<file path="src/rtl/alu.sv">
// Board-level ALU: operands and opcode are latched from a shared switch bank under
// independent load buttons; the result is driven combinationally onto the LEDs.
module alu #(
    parameter int NB_DATA = 8,
    parameter int NB_OP   = 6
) (
    input  logic               i_clock,
    input  logic               i_reset,
    input  logic               i_bA,
    input  logic               i_bB,
    input  logic               i_bOP,
    input  logic [NB_DATA-1:0] i_Switch,
    output logic [NB_DATA-1:0] o_LEDS
);

    localparam logic [NB_OP-1:0] OP_ADD = 6'b100000;
    localparam logic [NB_OP-1:0] OP_SUB = 6'b100010;
    localparam logic [NB_OP-1:0] OP_AND = 6'b100100;
    localparam logic [NB_OP-1:0] OP_OR  = 6'b100101;
    localparam logic [NB_OP-1:0] OP_XOR = 6'b100110;
    localparam logic [NB_OP-1:0] OP_NOR = 6'b100111;
    localparam logic [NB_OP-1:0] OP_SRA = 6'b000011;
    localparam logic [NB_OP-1:0] OP_SRL = 6'b000010;

    logic [NB_DATA-1:0] reg_a;
    logic [NB_DATA-1:0] reg_b;
    logic [NB_OP-1:0]   reg_op;

    // Buttons are level-sensitive: a held button simply reloads the same value each edge.
    always_ff @(posedge i_clock) begin
        if (!i_reset) begin
            reg_a  <= '0;
            reg_b  <= '0;
            reg_op <= '0;
        end else begin
            if (i_bA)  reg_a  <= i_Switch;
            if (i_bB)  reg_b  <= i_Switch;
            if (i_bOP) reg_op <= i_Switch[NB_OP-1:0];
        end
    end

    // Shift amount is the full unsigned B, so B >= NB_DATA saturates to all-fill.
    always_comb begin
        o_LEDS = '0;
        case (reg_op)
            OP_ADD:  o_LEDS = reg_a + reg_b;
            OP_SUB:  o_LEDS = reg_a - reg_b;
            OP_AND:  o_LEDS = reg_a & reg_b;
            OP_OR:   o_LEDS = reg_a | reg_b;
            OP_XOR:  o_LEDS = reg_a ^ reg_b;
            OP_NOR:  o_LEDS = ~(reg_a | reg_b);
            OP_SRA:  o_LEDS = $unsigned($signed(reg_a) >>> reg_b);
            OP_SRL:  o_LEDS = reg_a >> reg_b;
            default: o_LEDS = '0;
        endcase
    end

endmodule

</file>
<file path="config.mk">
export PLATFORM = ihp-sg13g2
export DESIGN_NAME = alu
export DESIGN_NICKNAME = d
export VERILOG_FILES = /design/src/rtl/alu.sv
export SDC_FILE = /design/constraint.sdc
export NUM_CORES = 1
export LEC_CHECK = 0
export ABC_AREA = 1
export BUFFER_PORTS_ARGS = -buffer_cell sg13g2_buf_2
export CAP_MARGIN = 20
export CORE_UTILIZATION = 33
export DETAILED_ROUTE_END_ITERATION = 7
export SYNTH_ARGS = -nofsm -noshare
export SYNTH_HDL_FRONTEND = slang
export SYNTH_SLANG_ARGS = --single-unit
export TNS_END_PERCENT = 100
</file>
<file path="constraint.sdc">
create_clock -name i_clock -period 3.05 [get_ports i_clock]
set_clock_uncertainty 0.2 [all_clocks]
set_input_delay 0.1525 -clock i_clock [delete_from_list [all_inputs] [get_ports i_clock]]
set_output_delay 0.1525 -clock i_clock [all_outputs]
set_load 0.05 [all_outputs]
</file>
Word level (Yosys, flattened, before mapping)

Index checks and enable logic that the tools add are counted.

Word-level logic and storage cells: 20
Output and inout port bits: 8
Register bits after elaboration: 22
Bits of input ports: 13

$add $sub $neg: 2
Equality and inequality tests: 8
Bitwise logic cells: 4
Multiplexer cells: 1
Shift-type cells: 2

Operator list:

| kind                 | number |
|---|---|
| $pmux W8 S8          | 1 |
| $eq A6 B6 Y1 const B | 6 |
| $eq A6 B2 Y1 const B | 2 |
| $add A8 B8 Y8        | 1 |
| $and A8 B8 Y8        | 1 |
| $not A8 Y8           | 1 |
| $or A8 B8 Y8         | 1 |
| $shr A8 B8 Y8        | 1 |
| $sshr A8 B8 Y8       | 1 |
| $sub A8 B8 Y8        | 1 |
| $xor A8 B8 Y8        | 1 |

Logic depth before layout (Yosys ltp)

Gate-level depths: netlist (run 1).

Depth after elaboration: 3
Gate-level depth with buffers: 20
Gate-level depth less buffers: 19

Least setup slack after synthesis (run 1)

Ideal clock, no wire load.

Path kind: reg2out
From: register reg_op[1]
To: output o_LEDS[6]
Stages on the path, launching flop included: 18
Slack: 1143 ps
Path buffers: 1
Data required time: 2697 ps
Arrival: 1555 ps
Path through: dfrbpq_1 -> inv_4 -> nor2_2 -> nand3_1 -> buf_4 -> nand3_1 -> nand3_1 -> a21oi_2 -> nand2_1 -> nand3_1 -> nand2_2 -> nand2_2 -> nand2_2 -> nand2_2 -> nand2_2 -> nand2_2 -> nand2_1 -> o21ai_1

Longest elaborated chain between the ends: 2

RTL lines:

| what                                                | line | RTL |
|---|---|---|
| start: declaration                                  | 27   | `logic [NB_OP-1:0] reg_op;` |
| start signal: assignment                            | 38   | `if (i_bOP) reg_op <= i_Switch[NB_OP-1:0];` |
| $eq A6 B2 Y1 / $eq A6 B6 Y1 (equally long branches) | 45   | `case (reg_op)` |
| $pmux W8 S8 (*)                                     | 45   |  |
| end: declaration                                    | 13   | `output logic [NB_DATA-1:0] o_LEDS` |

Mark *: on every way between the ends. The rest lies on a longest branch, timed or not.

Final worst setup path (run 1)

From: register reg_op[1]
To: output o_LEDS[7]

Same word-level chain as after synthesis.

==> results of run 1 <==
## metal layers
metal | up-vias | share of wire | global-route usage
Metal3 | 79 | 0.47 | 0.0993
Metal5 | - | 0 | 0
Metal2 | 1006 | 0.48 | 0.140
Metal1 | 1210 | - | -
Metal4 | 0 | 0.059 | 0.00162
## registers in the layout, indices dropped and copies added (netlist names)
register	flops
reg_a	8
reg_b	8
reg_op	6
## cell type report
cell class              count  area (um^2)  area share
clock buffers               5         72.6      0.0166
inverters                  41          243      0.0558
tie cells                  22          160      0.0366
clock inverters             2         10.9     0.00250
repair buffers             45          499       0.114
multi-input cells         249         2300       0.527
flip-flops and latches     22         1080       0.247
## kinds of logic (layout without fill, tap and decap cells)
kind of cell,count (synthesis),after routing,share of synthesized area
AND/OR/NAND/NOR,131,131,0.293
AO/OA/AOI/OAI,106,106,0.271
buffers and inverters,53,93,0.103
flip-flops,22,22,0.286
XOR/XNOR,12,12,0.0462
other,1,22,0.00193
## metrics by stage
| stage | instances | total power, mW | setup slack (ns) |
|---|---|---|---|
| detailed placement | 364 | 0.618 | 1.02 |
| finish | 386 | 0.753 | 0.797 |
| global placement | 364 | 0.615 | 1.07 |
| floorplan | 346 | 0.573 | 1.14 |
| CTS | 386 | 0.755 | 0.796 |
| global route | 386 | 0.794 | 0.576 |
## worst min-delay path, cell delays in order, from the launching register on
cell	delay, ns
sg13g2_dfrbpq_1	0.19
sg13g2_inv_4	0.03
sg13g2_a21oi_1	0.05
## placed cells by master, fill, tap and decap left out, types with 3 or more instances in the layout
| master | count |
|---|---|
| sg13g2_a221oi_1 | 4 |
| sg13g2_dlygate4sd3_1 | 15 |
| sg13g2_dfrbpq_1 | 22 |
| sg13g2_nor2_2 | 5 |
| sg13g2_o21ai_1 | 50 |
| sg13g2_nand2_1 | 53 |
| sg13g2_tiehi | 22 |
| sg13g2_nor4_1 | 4 |
| sg13g2_nand4_1 | 3 |
| sg13g2_buf_1 | 10 |
| sg13g2_inv_4 | 3 |
| sg13g2_nor3_1 | 6 |
| sg13g2_buf_4 | 5 |
| sg13g2_a22oi_1 | 5 |
| sg13g2_nor2b_1 | 3 |
| sg13g2_nand2b_1 | 6 |
| sg13g2_inv_1 | 38 |
| sg13g2_a21o_1 | 6 |
| sg13g2_a21oi_1 | 40 |
| sg13g2_nand3_1 | 22 |
| sg13g2_buf_2 | 20 |
| sg13g2_xnor2_1 | 11 |
| sg13g2_nand2_2 | 8 |
| sg13g2_nor2_1 | 18 |
## power groups by stage
| stage | logic, mW | registers [mW] | clock network, mW |
|---|---|---|---|
| global route | 0.226 | 0.426 | 0.142 |
| detailed placement | 0.189 | 0.429 | 0 |
| global placement | 0.186 | 0.429 | 0 |
| CTS | 0.202 | 0.424 | 0.129 |
| finish | 0.203 | 0.424 | 0.126 |
| floorplan | 0.151 | 0.422 | 0 |
## worst max path at each step
stage | from | end | slack, ns | cells after the start
CTS | reg_op[1]$_SDFFE_PN0P_ | o_LEDS[7] | 0.80 | 19
finish | reg_op[1]$_SDFFE_PN0P_ | o_LEDS[7] | 0.80 | 19
floorplan | reg_op[1]$_SDFFE_PN0P_ | o_LEDS[6] | 1.14 | 17
global placement | reg_op[1]$_SDFFE_PN0P_ | o_LEDS[7] | 1.07 | 17
global route | reg_op[1]$_SDFFE_PN0P_ | o_LEDS[7] | 0.58 | 19
detailed placement | reg_op[1]$_SDFFE_PN0P_ | o_LEDS[7] | 1.02 | 17
## what timing repair did
| item | 4_1_cts | 5_1_grt |
|---|---|---|
| endpoints found under the setup margin | 0 | 0 |
| hold buffers | 15 | 0 |
| endpoints found under the hold margin | 21 | 0 |
| setup buffers | 0 | 0 |
==> summary.txt, run 1 <==
========================================================================================
Final setup violation count                                                            0
Synth unique cells                                                                    28
DIE WIDTH                                                                         142 um
Critical Path Max Stage Delay                                                    0.23 ns
Final core area utilization                                                        0.401
Mapped Cells                                                                         325
Clk sink count                                                                        22
Slack of the worst reg-to-reg path                                               1.91 ns
Number of iterations in the first detailed-routing pass                                4
Number of DRC markers in iteration 0                                                 158
Tightest Hold Check Type                                                      reg -> reg
Metal2 wire length                                                               3970 um
Inserted Diodes                                                                        0
Transition at the pin with the smallest max-transition slack                    0.299 ns
Synthesized area                                                               3770 um^2
Maximum fanout along the worst path                                                    8
Worst slew slack as a fraction of its limit                                        0.881
Result of the run                                                           finished clean
Most numerous cell on the critical path                                     sg13g2_nand2_2
Aggregate global-route resource usage                                             0.0591
Relative contribution of the clock network to total power                          0.167
Dominant cell by count in the synthesized netlist                           sg13g2_nand2_1
R2R Path End                                                                reg_b[3]$_SDFFE_PN0P_
Initial core utilization                                                           0.347
Reg-to-Reg Start                                                            reg_b[3]$_SDFFE_PN0P_
Proportion of total power due to net switching                                     0.274
RSZ-0062 raised after global routing                                               false
Number of antenna violations at the first check in global routing                      0
CP Buf/Inv Count                                                                       2
Ports                                                                                 21
Arrival time at the worst endpoint                                               1.90 ns
Vias in the first global route                                                      2373
First-pass GRT wire length                                                      13800 um
Worst hold path cell count                                                             2
Min-Delay Startpoint                                                        reg_op[5]$_SDFFE_PN0P_
Portion of total power attributed to combinational logic                           0.270
TritonCTS clock tree                                                               built
Final instance area                                                            4360 um^2
Series of cell instances along the critical path                            inv_4 > nor2_2 > nand3_1 > nand2_1 > nand2_1 > a21oi_1 > a21oi_2 > nand2_1 > nand3_1 > nand2_2 > nand2_2 > nand2_2 > nand2_2 > nand2_2 > nand2_2 > nand3_1 > nand3_1 > nand2_1 > buf_2
Int Pwr                                                                           546 uW
Number of violations of the max-capacitance limit                                      0
Total negative setup slack                                                          0 ns
Ratio of total power to cell area                                            173 nW/um^2
Average detailed-routed wire length per instance                                 21.6 um
Cells resized by post-CTS repair                                                       0
Synth area leader                                                           sg13g2_dfrbpq_1
Area of placed instances                                                       4030 um^2
Detailed-routed wire length on Metal3                                            3890 um
Detailed-route wire length                                                       8350 um
Slowest CP cell                                                             sg13g2_nand3_1
Number of fill cells in the layout                                                   737
Layout cell share with drive strength beyond 1                                     0.114
Clock transition at the registers of the reported paths                          0.05 ns
Pins over their fanout limit                                                           0
Leakage component of the power                                                    420 nW
Number of storage elements in the synthesis netlist                                   22
Final Hold Slack                                                                0.110 ns
Portion of the clock cycle consumed by the worst path in the final layout          0.739
Total number of tap cells                                                              0
Worst setup path class                                                        reg -> out
Die Outline Area                                                              20100 um^2
Clock root buffer master                                                    sg13g2_buf_4
Floorplan core area                                                           10900 um^2
Number of buffers inserted by port buffering                                          20
Row count                                                                             27
Metal4 routed WL                                                                  491 um
Highest attainable clock frequency                                               444 MHz
Average via count per standard cell                                                 5.95
Area contributors post-synth                                                sg13g2_dfrbpq_1 (29%), sg13g2_o21ai_1 (12%), sg13g2_nand2_1 (10%), sg13g2_a21oi_1 (9.6%), sg13g2_nand3_1 (5.3%)
Global route overflow                                                                  0
Kind of capture point of the worst setup path                                output port
Post-synthesis average cell area                                               11.6 um^2
Family of cells with the greatest summed delay on the critical path         simple AND/OR/NAND/NOR gates
Synth cell count leaders                                                    sg13g2_nand2_1 (53), sg13g2_o21ai_1 (50), sg13g2_a21oi_1 (40), sg13g2_inv_1 (36)
Count of warnings emitted by yosys                                                     1
Clock latency on the worst-skew pair                                             0.19 ns
Number of routed nets with antenna violations                                          0
DR DRC count                                                                           0
Clock H-tree levels                                                                    2
Most used flip-flop cell after synthesis                                    sg13g2_dfrbpq_1
Hold Path Sink                                                              reg_op[5]$_SDFFE_PN0P_
Net switching power of the design                                                 207 uW
Detailed Place HPWL                                                              6850 um
Maximum number of pins on one net before global-route repair                           9
RePlAce Congestion                                                                 0.512
Via count                                                                           2295
Clock buffers created by TritonCTS                                                     5
Slew Viols, Final                                                                      0
Proportion of power drawn by flip-flops and latches                                0.564
Fraction of synthesized cell area taken by the top area cell type                  0.286
Area growth syn-to-layout                                                          15.7%
Cell count of the worst reg-to-reg path                                                3
Maximum VDD drop                                                                 3.23 mV
Launching element type of the critical path                                    flip-flop
Sequential-to-total area share from yosys stat                                     0.286
Data required, critical path                                                     2.70 ns
Clk buf depth                                                                          2
Height of the die                                                                 142 um
Fin nets                                                                             399
Clock period minus worst slack                                                   2.25 ns
Final count of hold timing violations                                                  0
========================================================================================
No activity file was read; power rests on OpenSTA's default activity.
==> run 2, diff against run 1 <==
Clock period 3.05 ns to 2.3 ns, I/O delays scaled along.
==> summary.txt, run 2 (synthesis gave the netlist of run 1 again) <==
========================================================================================
Metal2 usage                                                                       0.149   +0.00900
Number of DRC markers in iteration 0                                                 141   -11%
Average via count per standard cell                                                 5.92   -0.38%
Worst hold path cell count                                                             2   unchanged
Aggregate global-route resource usage                                             0.0612   +0.00207
Clock period minus worst slack                                                   2.13 ns
Initial core utilization                                                           0.347   unchanged
RePlAce Congestion                                                                 0.511   about the same
Clk sink count                                                                        22   unchanged
Layout cell share with drive strength beyond 1                                     0.115   +0.00110
Clock root buffer master                                                    sg13g2_buf_4
Transition at the pin with the smallest max-transition slack                    0.310 ns   +0.0109 ns
Proportion of power drawn by flip-flops and latches                                0.563   about the same
Commonest cells after routing, fill and taps aside                          sg13g2_nand2_1 (53), sg13g2_o21ai_1 (50), sg13g2_a21oi_1 (40)
Worst setup path class                                                        reg -> out
Relative contribution of the clock network to total power                          0.165   -0.002
Worst slew slack as a fraction of its limit                                        0.876   -0.00434
Height of the die                                                                 142 um   unchanged
Arrival time at the worst endpoint                                               1.81 ns   -0.09 ns
Most common library cell in the layout ignoring fill and taps               sg13g2_nand2_1
Number of iterations in the first detailed-routing pass                                4   unchanged
Pins over their fanout limit                                                           0   unchanged
Final Hold Slack                                                                0.117 ns   +0.00769 ns
Portion of total power attributed to combinational logic                           0.273   +0.003
Clock latency on the worst-skew pair                                             0.19 ns   about the same
Die Outline Area                                                              20100 um^2   unchanged
Launching element type of the critical path                                    flip-flop
Clock buffers created by TritonCTS                                                     5   unchanged
Highest attainable clock frequency                                               470 MHz
Data required, critical path                                                     1.99 ns   -0.71 ns
Net switching power of the design                                                 274 uW   +33%
Proportion of total power due to net switching                                     0.274   about the same
Ratio of total power to cell area                                            227 nW/um^2   +32%
Fin nets                                                                             404   +1.3%
Result of the run                                                           finished clean
Clock H-tree levels                                                                    2   unchanged
Number of antenna violations at the first check in global routing                      0   unchanged
Number of fill cells in the layout                                                   731   -0.81%
Clk buf depth                                                                          2   unchanged
Via count                                                                           2316   +0.92%
Final core area utilization                                                        0.405   +0.00400
DR DRC count                                                                           0   unchanged
Finished Layout Cells                                                                391   +1.3%
Cells resized by post-CTS repair                                                       0   unchanged
RSZ-0062 raised after global routing                                               false
Largest registers                                                           reg_a x8, reg_b x8, reg_op x6
Tightest Hold Check Type                                                      reg -> reg
Maximum number of pins on one net before global-route repair                           9   unchanged
Average detailed-routed wire length per instance                                 21.8 um   +0.85%
First-pass GRT wire length                                                      14300 um   +3.6%
Vias in the first global route                                                      2420   +2.0%
Kind of capture point of the worst setup path                                output port
Number of violations of the max-capacitance limit                                      0   unchanged
Most heavily used metal layer in global routing                                   Metal2
Number of routed nets with antenna violations                                          0   unchanged
Inserted Diodes                                                                        0   unchanged
Detailed Place HPWL                                                              7000 um   +2.1%
Int Pwr                                                                           725 uW   +33%
Global route overflow                                                                  0   unchanged
Placed Instances                                                                     366   +0.55%
Total negative setup slack                                                          0 ns   unchanged
Portion of the clock cycle consumed by the worst path in the final layout          0.925
Cell count of the worst reg-to-reg path                                                4   +1
Final count of hold timing violations                                                  0   unchanged
Global routing usage on Metal3                                                     0.101   +0.00160
Total number of tap cells                                                              0   unchanged
Detailed-route wire length                                                       8530 um   +2.2%
Ports                                                                                 21   unchanged
Area of placed instances                                                       4050 um^2   +0.36%
Maximum fanout along the worst path                                                    6   -2
Floorplan core area                                                           10900 um^2   unchanged
Row count                                                                             27   unchanged
DIE WIDTH                                                                         142 um   unchanged
GR Util Metal4                                                                         0   -0.00162
Number of buffers inserted by port buffering                                          20   unchanged
Leakage component of the power                                                    417 nW   -0.67%
Final instance area                                                            4400 um^2   +1.0%
Slew Viols, Final                                                                      0   unchanged
TritonCTS clock tree                                                               built
Clock transition at the registers of the reported paths                          0.05 ns   about the same
Final setup violation count                                                            0   unchanged
Area growth syn-to-layout                                                          16.9%
Maximum VDD drop                                                                 2.15 mV   -33%
========================================================================================
run 2: power groups by stage:
stage	registers, mW	logic, mW	clock network [mW]
finish	0.563	0.273	0.165
global placement	0.569	0.249	0
global route	0.565	0.302	0.188
CTS	0.563	0.269	0.169
detailed placement	0.569	0.252	0
floorplan	0.560	0.200	0
run 2: metal layers:
| layer | up-vias | share of wire | wire, um |
|---|---|---|---|
| Metal5 | - | 0 | 0 |
| Metal4 | 0 | 0.028 | 240 |
| Metal3 | 46 | 0.46 | 3950 |
| Metal2 | 1050 | 0.51 | 4330 |
| Metal1 | 1220 | - | - |
run 2: final timing paths:
kind,from,end,slack (ns)
worst max-delay path,reg_op[1]$_SDFFE_PN0P_,o_LEDS[7],0.17
worst min-delay path,reg_op[5]$_SDFFE_PN0P_,reg_op[5]$_SDFFE_PN0P_,0.12
worst max register to register,reg_b[3]$_SDFFE_PN0P_,reg_b[3]$_SDFFE_PN0P_,1.03
worst min register to register,reg_op[5]$_SDFFE_PN0P_,reg_op[5]$_SDFFE_PN0P_,0.12
run 2: through the flow:
stage | setup slack (ns) | power (mW)
after floorplan | 0.430 | 0.760
after global placement | 0.355 | 0.818
after detailed placement | 0.283 | 0.821
after CTS | 0.0572 | 1.00
after global routing | 0.0127 | 1.06
final | 0.173 | 1.00
run 2: worst max-delay path, stage by stage, from the launching register on:
cell and delay [ns]:
sg13g2_dfrbpq_1 0.21, sg13g2_inv_4 0.04, sg13g2_nor2_2 0.06, sg13g2_nand3_1 0.08, sg13g2_buf_4 0.10, sg13g2_nand2_1 0.04, sg13g2_nand2_1 0.07, sg13g2_a21oi_1 0.13
sg13g2_a21oi_2 0.06, sg13g2_nand2_1 0.05, sg13g2_nand3_1 0.11, sg13g2_nand2_2 0.07, sg13g2_nand2_2 0.05, sg13g2_nand2_2 0.04, sg13g2_nand2_2 0.06, sg13g2_nand2_2 0.05
sg13g2_nand2_2 0.07, sg13g2_nand3_1 0.05, sg13g2_nand3_1 0.08, sg13g2_nand2_1 0.04, sg13g2_buf_2 0.14
run 2: layout make-up:
type,count,area (um^2),share of cell area
Tie cell,22,160,0.0363
Clock inverter,2,10.9,0.00247
Multi-Input combinational cell,249,2300,0.522
Timing Repair Buffer,50,543,0.123
Clock buffer,5,72.6,0.0165
Inverter,41,243,0.0552
Sequential cell,22,1080,0.245
run 2: what timing repair did:
action	4_1_cts	5_1_grt
endpoints found under the setup margin	0	3
setup buffers	0	3
hold buffers	15	0
hold endpoints to repair	22	0
==> run 3, diff against run 2 <==
Settings changed: BUFFER_PORTS_ARGS -buffer_cell sg13g2_buf_2 to not set, DONT_BUFFER_PORTS set to 1.
==> summary.txt, run 3 (synthesis gave the netlist of run 1 again) <==
========================================================================================
Result of the run                                                           finished clean
Maximum fanout along the worst path                                                    5   -1
TritonCTS clock tree                                                               built
Hold Path Sink                                                              reg_op[5]$_SDFFE_PN0P_
Number of routed nets with antenna violations                                          0   unchanged
Fin nets                                                                             391   -3.2%
Clock period minus worst slack                                                   2.13 ns   +0.00380 ns
Kind of capture point of the worst setup path                                output port
Largest registers                                                           reg_a x8, reg_b x8, reg_op x6
Series of cell instances along the critical path                            inv_4 > nor2_2 > nand3_1 > buf_4 > nand3_1 > nand3_1 > a21oi_2 > nand2_1 > nand3_1 > nand2_2 > nand2_2 > nand2_2 > nand2_2 > nand2_2 > nand2_2 > nand2_1 > o21ai_1 > buf_1
Height of the die                                                                 142 um   unchanged
Final Hold Slack                                                                0.120 ns   +0.00249 ns
Number of DRC markers in iteration 0                                                 190   +35%
CP Buf/Inv Count                                                                       3   unchanged
Inserted Diodes                                                                        0   unchanged
Slowest CP cell                                                             sg13g2_buf_1
Clock buffers created by TritonCTS                                                     5   unchanged
Ports                                                                                 21   unchanged
Detailed Place HPWL                                                              7080 um   +1.2%
Portion of the clock cycle consumed by the worst path in the final layout          0.926   +0.00165
Leakage component of the power                                                    424 nW   +1.7%
Highest attainable clock frequency                                               469 MHz   -0.18%
Final setup violation count                                                            0   unchanged
RSZ-0062 raised after global routing                                               false
Worst setup path class                                                        reg -> out
Critical Path Max Stage Delay                                                    0.22 ns   about the same
Global route overflow                                                                  0   unchanged
Launching element type of the critical path                                    flip-flop
R2R Path End                                                                reg_b[3]$_SDFFE_PN0P_
Total number of tap cells                                                              0   unchanged
Transition at the pin with the smallest max-transition slack                    0.311 ns   +0.000869 ns
Reg-to-Reg Start                                                            reg_b[3]$_SDFFE_PN0P_
Commonest cells after routing, fill and taps aside                          sg13g2_nand2_1 (53), sg13g2_o21ai_1 (50), sg13g2_a21oi_1 (40)
Clock transition at the registers of the reported paths                          0.04 ns   about the same
RePlAce Congestion                                                                 0.500   -2.3%
Number of buffers inserted by port buffering                                           0   -100%
Detailed-routed wire length on Metal3                                            3990 um   +0.96%
Worst hold path cell count                                                             2   unchanged
Most numerous cell on the critical path                                     sg13g2_nand2_2
Metal2 wire length                                                               4170 um   -3.9%
Worst slew slack as a fraction of its limit                                        0.876   about the same
Area growth syn-to-layout                                                          13.6%
Cell count of the worst reg-to-reg path                                                4   unchanged
Number of antenna violations at the first check in global routing                      0   unchanged
Via count                                                                           2331   +0.65%
Clock H-tree levels                                                                    2   unchanged
Slew Viols, Final                                                                      0   unchanged
Vias in the first global route                                                      2306   -4.7%
Aggregate global-route resource usage                                             0.0603   -0.000858
DIE WIDTH                                                                         142 um   unchanged
Slack of the worst reg-to-reg path                                               1.01 ns   -0.02 ns
Number of fill cells in the layout                                                   739   +1.1%
Metal4 routed WL                                                                  547 um   +130%
Average detailed-routed wire length per instance                                 23.0 um   +5.6%
Maximum VDD drop                                                                 3.16 mV   +47%
Final count of hold timing violations                                                  0   unchanged
First-pass GRT wire length                                                      13800 um   -3.1%
Number of violations of the max-capacitance limit                                      0   unchanged
Ratio of total power to cell area                                            233 nW/um^2   +2.5%
Floorplan core area                                                           10900 um^2   unchanged
DR DRC count                                                                           0   unchanged
Average via count per standard cell                                                 6.17   +4.1%
Min-Delay Startpoint                                                        reg_op[5]$_SDFFE_PN0P_
Clk buf depth                                                                          2   unchanged
Row count                                                                             27   unchanged
Data required, critical path                                                     1.99 ns   about the same
Detailed-route wire length                                                       8700 um   +2.1%
Tightest Hold Check Type                                                      reg -> reg
Die Outline Area                                                              20100 um^2   unchanged
Total negative setup slack                                                          0 ns   unchanged
Arrival time at the worst endpoint                                               1.82 ns   about the same
Family of cells with the greatest summed delay on the critical path         simple AND/OR/NAND/NOR gates
Layout cell share with drive strength beyond 1                                    0.0767   -0.0384
Initial core utilization                                                           0.347   unchanged
Clk sink count                                                                        22   unchanged
Clock latency on the worst-skew pair                                             0.19 ns   about the same
Most common library cell in the layout ignoring fill and taps               sg13g2_nand2_1
Pins over their fanout limit                                                           0   unchanged
Number of iterations in the first detailed-routing pass                                4   unchanged
Maximum number of pins on one net before global-route repair                          20   +11
Clock root buffer master                                                    sg13g2_buf_4
========================================================================================
[run 3: changes by cell type in the layout (fill, tap and decap cells not counted)]
| cell | change |
|---|---|
| sg13g2_inv_2 | +1 |
| sg13g2_dfrbpq_1 | -1 |
| sg13g2_inv_1 | -1 |
| sg13g2_dfrbpq_2 | +1 |
| sg13g2_buf_2 | -18 |
| sg13g2_buf_1 | +5 |
[run 3: routing by layer]
metal / global-route usage / part of all wire
Metal2: 0.150 / 0.48
Metal3: 0.0968 / 0.46
Metal4: 0.000461 / 0.063
Metal5: 0 / 0
[run 3: worst max-delay path by stage]
stage                           end  cells after the start                    from
after floorplan           o_LEDS[6]                     17  reg_op[1]$_SDFFE_PN0P_
after global placement    o_LEDS[7]                     17  reg_op[1]$_SDFFE_PN0P_
after detailed placement  o_LEDS[7]                     19  reg_op[1]$_SDFFE_PN0P_
after CTS                 o_LEDS[7]                     17   reg_b[1]$_SDFFE_PN0P_
after global routing      o_LEDS[6]                     10  reg_op[5]$_SDFFE_PN0P_
final                     o_LEDS[6]                     18  reg_op[1]$_SDFFE_PN0P_
[run 3: what timing repair did]
| item | in CTS | in global routing |
|---|---|---|
| gates resized for setup | 0 | 4 |
| endpoints found under the hold margin | 22 | 0 |
| setup endpoints to repair | 1 | 2 |
| setup buffers | 2 | 0 |
| hold buffers | 15 | 0 |
[run 3: tightest hold or removal path, cell delays in order (launching register included)]
cell	delay, ns
sg13g2_dfrbpq_1	0.19
sg13g2_inv_4	0.04
sg13g2_a21oi_1	0.06
[run 3: layout make-up]
cell class | count | area (um^2) | area share
clock buffer | 5 | 72.6 | 0.0170
clock inverter | 2 | 10.9 | 0.00254
inverter | 41 | 245 | 0.0572
multi-input combinational | 249 | 2300 | 0.537
sequential | 22 | 1080 | 0.252
tie | 22 | 160 | 0.0373
timing repair buffer | 37 | 415 | 0.0971
[run 3: where the power goes]
part	total [mW]	switching (mW)	internal [mW]
registers	0.564	0.0195	0.544
clock network	0.169	0.0854	0.0827
logic	0.264	0.173	0.0914
total	0.997	0.278	0.719
[run 3: through the flow]
step	cell area [um^2]	util	cells	power, mW	worst slack, ns
2_1_floorplan	3920	-	346	0.760	0.430
3_3_place_gp	3900	0.359	351	0.801	0.292
3_5_place_dp	3900	0.359	351	0.806	0.190
4_1_cts	4250	0.391	375	0.995	0.111
5_1_grt	4280	0.394	378	1.05	0.00664
6_report	4280	0.394	378	0.997	0.169
